$ cat src/rtl/alu_pkg.sv
// alu_pkg -- shared types and constants for the alu_nzcv_seq block.
//   alu_op_e    : 3-bit opcode encoding of alu_ctrl
//   FLAG_*      : bit positions of N, Z, C, V inside the nzcv register
//   alu_state_e : sequencing FSM states (BUSY used only when ALU_MUL_EN is defined)
package alu_pkg;

  typedef enum logic [2:0] {
    OP_ADD = 3'b000,
    OP_SUB = 3'b001,
    OP_AND = 3'b010,
    OP_OR  = 3'b011,
    OP_ADC = 3'b100,
    OP_SBC = 3'b101,
    OP_XOR = 3'b110,
    OP_MUL = 3'b111
  } alu_op_e;

  localparam int FLAG_N = 3;
  localparam int FLAG_Z = 2;
  localparam int FLAG_C = 1;
  localparam int FLAG_V = 0;

  typedef enum logic {
    ST_IDLE = 1'b0,
    ST_BUSY = 1'b1
  } alu_state_e;

endpackage

$ cat src/rtl/alu_mul_iter.sv
// alu_mul_iter -- unsigned shift-add multiplier, one multiplier bit per cycle,
// keeping only the low WIDTH bits of the product.
//   clk, reset : clock, synchronous active-high reset (discards any operation)
//   start      : load operands a/b and begin (ignored while busy)
//   stall      : hold on the final iteration (consumer cannot take the product)
//   a, b       : operands sampled with start
//   busy       : an operation is in progress
//   done       : final iteration this cycle; product is valid
//   product    : low WIDTH bits of a*b, valid while done
// The last partial product is added combinationally so that the result is
// ready at the WIDTH-th edge after start.
module alu_mul_iter #(
  parameter int WIDTH = 32
) (
  input  logic             clk,
  input  logic             reset,
  input  logic             start,
  input  logic             stall,
  input  logic [WIDTH-1:0] a,
  input  logic [WIDTH-1:0] b,
  output logic             busy,
  output logic             done,
  output logic [WIDTH-1:0] product
);

  localparam int CW = $clog2(WIDTH);
  localparam logic [CW-1:0] LAST = CW'(WIDTH - 1);

  logic             busy_q;
  logic [CW-1:0]    cnt_q;
  logic [WIDTH-1:0] mcand_q;
  logic [WIDTH-1:0] mplier_q;
  logic [WIDTH-1:0] acc_q;
  logic [WIDTH-1:0] acc_next;

  assign acc_next = acc_q + (mplier_q[0] ? mcand_q : '0);
  assign busy     = busy_q;
  assign done     = busy_q && (cnt_q == LAST);
  assign product  = acc_next;

  always_ff @(posedge clk) begin
    if (reset) begin
      busy_q   <= 1'b0;
      cnt_q    <= '0;
      mcand_q  <= '0;
      mplier_q <= '0;
      acc_q    <= '0;
    end else if (start && !busy_q) begin
      busy_q   <= 1'b1;
      cnt_q    <= '0;
      mcand_q  <= a;
      mplier_q <= b;
      acc_q    <= '0;
    end else if (busy_q) begin
      if (cnt_q == LAST) begin
        // Final iteration: retire only once the product can be handed off.
        if (!stall) begin
          busy_q <= 1'b0;
          cnt_q  <= '0;
        end
      end else begin
        acc_q    <= acc_next;
        mcand_q  <= mcand_q << 1;
        mplier_q <= mplier_q >> 1;
        cnt_q    <= cnt_q + 1'b1;
      end
    end
  end

endmodule

$ cat src/rtl/alu_nzcv_seq.sv
// alu_nzcv_seq -- registered ALU with an NZCV flag register and a
// valid/ready result interface.
//   clk, reset          : clock, synchronous active-high reset
//   in_valid / in_ready : operation request handshake
//   a, b, alu_ctrl      : operands and opcode (alu_pkg::alu_op_e)
//   set_flags           : write this operation's flags into nzcv
//   out_valid/out_ready : result handshake
//   res, nzcv           : registered result and flag register {N,Z,C,V}
// Build option: macro ALU_MUL_EN enables the iterative multiplier (opcode 111,
// WIDTH cycles). Without it, opcode 111 returns 0 in one cycle and leaves nzcv
// untouched.
//
// state   | meaning
// --------+------------------------------------------------------------
// IDLE    | accepting operations; single-cycle ops complete here
// BUSY    | multiplier iterating, in_ready low until the product retires
module alu_nzcv_seq
  import alu_pkg::*;
#(
  parameter int WIDTH = 32
) (
  input  logic             clk,
  input  logic             reset,
  input  logic             in_valid,
  output logic             in_ready,
  input  logic [WIDTH-1:0] a,
  input  logic [WIDTH-1:0] b,
  input  logic [2:0]       alu_ctrl,
  input  logic             set_flags,
  output logic             out_valid,
  input  logic             out_ready,
  output logic [WIDTH-1:0] res,
  output logic [3:0]       nzcv
);

  localparam int MSB = WIDTH - 1;

  alu_op_e          op;
  logic             accept;
  logic             out_free;
  logic             idle;
  logic             take_mul;

  logic [WIDTH-1:0] res_q, res_d;
  logic             out_valid_q, out_valid_d;
  logic [3:0]       nzcv_q, nzcv_d;

  logic [WIDTH-1:0] b_eff;
  logic             cin;
  logic [WIDTH:0]   sum;
  logic [WIDTH-1:0] alu_res;
  logic             c_out;
  logic             v_out;
  logic             flags_upd;
  logic [3:0]       flags_new;

  assign op       = alu_op_e'(alu_ctrl);
  assign out_free = !out_valid_q || out_ready;
  assign in_ready = idle && !reset && out_free;
  assign accept   = in_valid && in_ready;

  // One adder serves ADD/SUB/ADC/SBC: subtraction is a + ~b + carry-in.
  always_comb begin
    b_eff = b;
    cin   = 1'b0;
    case (op)
      OP_SUB:  begin b_eff = ~b; cin = 1'b1; end
      OP_ADC:  cin = nzcv_q[FLAG_C];
      OP_SBC:  begin b_eff = ~b; cin = nzcv_q[FLAG_C]; end
      default: ;
    endcase
    sum = {1'b0, a} + {1'b0, b_eff} + (WIDTH + 1)'(cin);
  end

  always_comb begin
    alu_res   = '0;
    c_out     = 1'b0;
    v_out     = 1'b0;
    flags_upd = set_flags;
    case (op)
      OP_ADD, OP_SUB, OP_ADC, OP_SBC: begin
        alu_res = sum[MSB:0];
        c_out   = sum[WIDTH];
        v_out   = (a[MSB] == b_eff[MSB]) && (alu_res[MSB] != a[MSB]);
      end
      OP_AND:  alu_res = a & b;
      OP_OR:   alu_res = a | b;
      OP_XOR:  alu_res = a ^ b;
      // Reached only when the multiplier is not built: zero result, flags held.
      OP_MUL:  flags_upd = 1'b0;
      default: ;
    endcase
    flags_new         = '0;
    flags_new[FLAG_N] = alu_res[MSB];
    flags_new[FLAG_Z] = (alu_res == '0);
    flags_new[FLAG_C] = c_out;
    flags_new[FLAG_V] = v_out;
  end

`ifdef ALU_MUL_EN
  alu_state_e       state_q, state_d;
  logic             mul_sf_q, mul_sf_d;
  logic             mul_start;
  logic             mul_busy;
  logic             mul_done;
  logic [WIDTH-1:0] mul_product;

  assign take_mul  = accept && (op == OP_MUL);
  assign mul_start = take_mul;
  assign idle      = (state_q == ST_IDLE) && !mul_busy;

  alu_mul_iter #(
    .WIDTH (WIDTH)
  ) u_mul (
    .clk     (clk),
    .reset   (reset),
    .start   (mul_start),
    .stall   (!out_free),
    .a       (a),
    .b       (b),
    .busy    (mul_busy),
    .done    (mul_done),
    .product (mul_product)
  );
`else
  assign take_mul = 1'b0;
  assign idle     = 1'b1;
`endif

  always_comb begin
    res_d       = res_q;
    nzcv_d      = nzcv_q;
    out_valid_d = out_valid_q && !out_ready;
`ifdef ALU_MUL_EN
    state_d  = state_q;
    mul_sf_d = mul_sf_q;
    if (take_mul) begin
      state_d  = ST_BUSY;
      mul_sf_d = set_flags;
    end
    // Retire only into a free output; otherwise the multiplier stalls.
    if (state_q == ST_BUSY && mul_done && out_free) begin
      res_d       = mul_product;
      out_valid_d = 1'b1;
      state_d     = ST_IDLE;
      if (mul_sf_q) begin
        nzcv_d[FLAG_N] = mul_product[MSB];
        nzcv_d[FLAG_Z] = (mul_product == '0);
      end
    end
`endif
    if (accept && !take_mul) begin
      res_d       = alu_res;
      out_valid_d = 1'b1;
      if (flags_upd) nzcv_d = flags_new;
    end
  end

  always_ff @(posedge clk) begin
    if (reset) begin
      res_q       <= '0;
      out_valid_q <= 1'b0;
      nzcv_q      <= 4'b0000;
    end else begin
      res_q       <= res_d;
      out_valid_q <= out_valid_d;
      nzcv_q      <= nzcv_d;
    end
  end

`ifdef ALU_MUL_EN
  always_ff @(posedge clk) begin
    if (reset) begin
      state_q  <= ST_IDLE;
      mul_sf_q <= 1'b0;
    end else begin
      state_q  <= state_d;
      mul_sf_q <= mul_sf_d;
    end
  end
`endif

  assign res       = res_q;
  assign out_valid = out_valid_q;
  assign nzcv      = nzcv_q;

endmodule
$ cat config.mk
export PLATFORM = asap7
export DESIGN_NAME = alu_nzcv_seq
export DESIGN_NICKNAME = d
export VERILOG_FILES = /design/src/rtl/alu_pkg.sv /design/src/rtl/alu_mul_iter.sv /design/src/rtl/alu_nzcv_seq.sv
export SDC_FILE = /design/constraint.sdc
export NUM_CORES = 1
export LEC_CHECK = 0
export ABC_AREA = 1
export ABC_CLOCK_PERIOD_IN_PS = 370
export BUFFER_PORTS_ARGS = -buffer_cell BUFx2_ASAP7_75t_R
export CAP_MARGIN = 15
export CORE_MARGIN = 1
export CORE_UTILIZATION = 45
export CORNER = BC
export DETAILED_ROUTE_END_ITERATION = 7
export PLACE_DENSITY = 0.69
export SLEW_MARGIN = 15
export SYNTH_ARGS = -nofsm -noshare
export SYNTH_HDL_FRONTEND = slang
export SYNTH_HIERARCHICAL = 1
export SYNTH_MINIMUM_KEEP_SIZE = 0
export SYNTH_SLANG_ARGS = --single-unit
export TNS_END_PERCENT = 5
$ cat constraint.sdc
# times in ps, capacitances in fF
create_clock -name clk -period 370 [get_ports clk]
set_input_delay 37 -clock clk [delete_from_list [all_inputs] [get_ports clk]]
set_output_delay 37 -clock clk [all_outputs]
set_load 1 [all_outputs]
==> results.py <==
metrics = {
    "floorplan": {
        "ios": 110,
        "initial_core_util_pct": 45.5,
        "rows": 57,
        "die_y_um": 17.5,
        "fp.dieW_um": 17.5,
        "core_um2": 238,
        "dieArea_um2": 306,
    },
    "setup_path": {
        "end_kind": "flip-flop",
        "reg2regPathDepth": 18,
        "worst_path_most_repeated_cell": "NAND2x1",
        "cp.arrival_ps": 367,
        "crit_slowest_cell": "XOR2x2",
        "cp_max_fo": 16,
        "worst-path-buf-inv": 3,
        "start_kind": "primary input",
        "cp_top_family": "simple AND/OR/NAND/NOR gates",
        "cp.required_ps": 410,
        "cp.depth": 18,
        "max_stage_delay_ps": 29,
        "crit_type": "primary input to flip-flop",
        "path_cells": "BUFx2 > BUFx6f > NOR2x2 > BUFx6f > NAND2x1 > NAND3x2 > NAND2x1 > NOR2x1 > NAND2x1 > AOI21x1 > AOI21x1 > XOR2x2 > OAI21x1 > NOR3x1 > NAND2x1 > NOR3x1 > NAND2x1 > AOI21x1",
    },
    "route": {
        "antenna_left": 0,
        "num_vias": 8842,
        "drt-pass1-iter-count": 3,
        "viasPerCell": 6.97,
        "wire_per_inst_um": 2.04,
        "routed_wl_um": 2590,
        "drc": 0,
        "drt_iter0_markers": 77,
    },
    "cts": {
        "root_buffer": "BUFx4",
        "numCtsBuffers": 5,
        "cts_tree": "done",
        "clk_pin_slew_ps": 17,
        "clockBufferDepth": 2,
        "clock_latency_ps": 42,
        "postCtsSetupRepairBufs": 0,
        "ctsResizeCount": 0,
        "holdBufCountCts": 0,
        "cts.sinks": 37,
        "h-tree-depth": 2,
    },
    "timing": {
        "timing_hold_violations_final": 0,
        "setup_viol": 0,
        "max_freq_ghz": 3.06,
        "period_needed_ps": 327,
        "maxSlewViolCount": 0,
        "worstMarginPinSlew_ps": 117,
        "timing.final.crit_share_pct": 88.3,
        "worst_slack_ps": 43.3,
        "slew_headroom_pct": 63.5,
        "grt_setup_unrepaired": "false",
        "skew_ps": 1.82,
    },
    "cells_and_area": {
        "layout_commonest_cell": "NAND2x1",
        "final_util_pct": 51.5,
        "nets": 1227,
        "antennaDiodeCount": 0,
        "area_growth_pct": 13.2,
        "layout-drive-gt1-share_pct": 29.8,
        "final_cell_mix": "NAND2x1, INVx1, OAI21x1, NOR2x1, BUFx2",
    },
    "worst_hold_path": {
        "whs_path_depth": 2,
        "hold_class": "primary input to flip-flop",
    },
    "place": {
        "gp_congestion": 0.572,
        "io_buffers": 109,
        "hpwl_um": 2260,
        "pre_cts_slack_ps": -4.41,
    },
    "pwr": {
        "ir_drop_mv": 3.60,
        "pwr_density_cell_nw_per_um2": 7320,
        "p_leak_uw": 0.0757,
    },
    "outcome": {
        "status": "finished, final reports clean",
    },
    "grt": {
        "grt-ovfl-total": 0,
        "grt_pass1_wl_um": 4110,
        "grt_max_degree": 25,
        "first_global_vias": 8146,
        "track_usage_pct": 10.3,
    },
    "logic_synthesis": {
        "synth_top_cell_by_area": "OAI21x1",
        "synth_top_area_share_pct": 14.8,
        "synth.avg_cell_area_um2": 0.107,
        "ys_ff_latch": 37,
        "synthArstFlopShare_pct": 0,
        "synth_top_flop_cell": "DFFHQNx1",
        "yosysWarnings": 32,
        "synth_area_um2": 108,
        "synthTopCellsByArea": "OAI21x1, NAND2x1, NOR2x1",
        "ys_types": 37,
        "syn_inst": 1011,
        "seq_area_frac_synth_pct": 9.97,
        "synth_nets": 1085,
    },
    "job": {
        "max_cap_viol_count": 0,
    },
}
cells by family after synthesis:
family | count (synthesis) | share of synthesized area (%)
flops | 37 | 9.97
xor+xnor | 56 | 8.42
fa+ha+maj | 2 | 0.377
simple gates | 406 | 36.4
compound gates | 321 | 35.0
buf+inv | 189 | 9.79
layout make-up:
type	instances	area, um^2
inverter	152	6.81
multi-input combinational	785	86.8
clock buffer	7	0.700
fill	1408	115
sequential	37	10.8
clock inverter	1	0.0729
tap	114	3.32
timing repair buffer	172	14.0
power breakdown:
group	internal [uW]	switching (uW)
logic	246	375
registers	173	6.68
clock network	43.7	52.1
flip-flops by register name, indices dropped and copies added, names as in the netlist:
register / count
nzcv: 4
out_valid: 1
res: 32
layer usage:
metal | up-vias | share of wire [%] | wire, um | global-route usage (%)
M5 | 0 | 2.3 | 59 | 1.66
M3 | 460 | 49 | 1280 | 21.4
M4 | 56 | 9.7 | 251 | 1.80
M7 | - | 0 | 0 | 0
M1 | 3543 | - | - | -
M6 | 0 | 0 | 0 | 0
M2 | 4783 | 39 | 997 | 25.1
cell usage after synthesis (23+ instances only):
cell type  instances
AND2x2            52
AO32x1            28
AOI21x1           98
BUFx2             25
DFFHQNx1          37
INVx1            148
NAND2x1          152
NAND2x2           23
NOR2x1           133
OAI21x1          137
XOR2x2            41
final timing paths:
kind / startpoint / to / slack [ps]
max: alu_ctrl[1] / nzcv[2] / 43
min: reset / nzcv[0] / 10
max reg2reg: nzcv[1] / nzcv[2] / 57
min reg2reg: res[7] / res[7] / 36
worst reg2reg max path, stage by stage, from the launching register on:
cell and delay, ps:
DFFHQNx1 42, AO21x1 22, FAx1 33, NOR2x1 14, INVx1 10, AOI21x1 9
OAI21x1 17, NAND2x1 11, AOI21x1 21, AOI21x1 17, AND2x2 21, OAI21x1 14
NOR2x1 12, NAND2x1 13, NOR2x1 12, NAND3x1 13, NOR2x1 11, NAND2x1 12
AOI21x1 7
stage by stage:
stage / TNS (ps) / power [uW] / hold WS (ps) / instances / cell area (um^2)
final: 0 / 896 / 10.5 / 1268 / 122
after global routing: 0 / 928 / 8.82 / 1268 / 122
after CTS: 0 / 897 / 9.77 / 1268 / 122
after detailed placement: -4.41 / 806 / 35.9 / 1260 / 122
after global placement: -2.51 / 802 / 35.9 / 1260 / 122
after floorplan: -4.25 / 679 / 35.1 / 1011 / 109
Note: power is estimated with default switching activity, not from simulation.
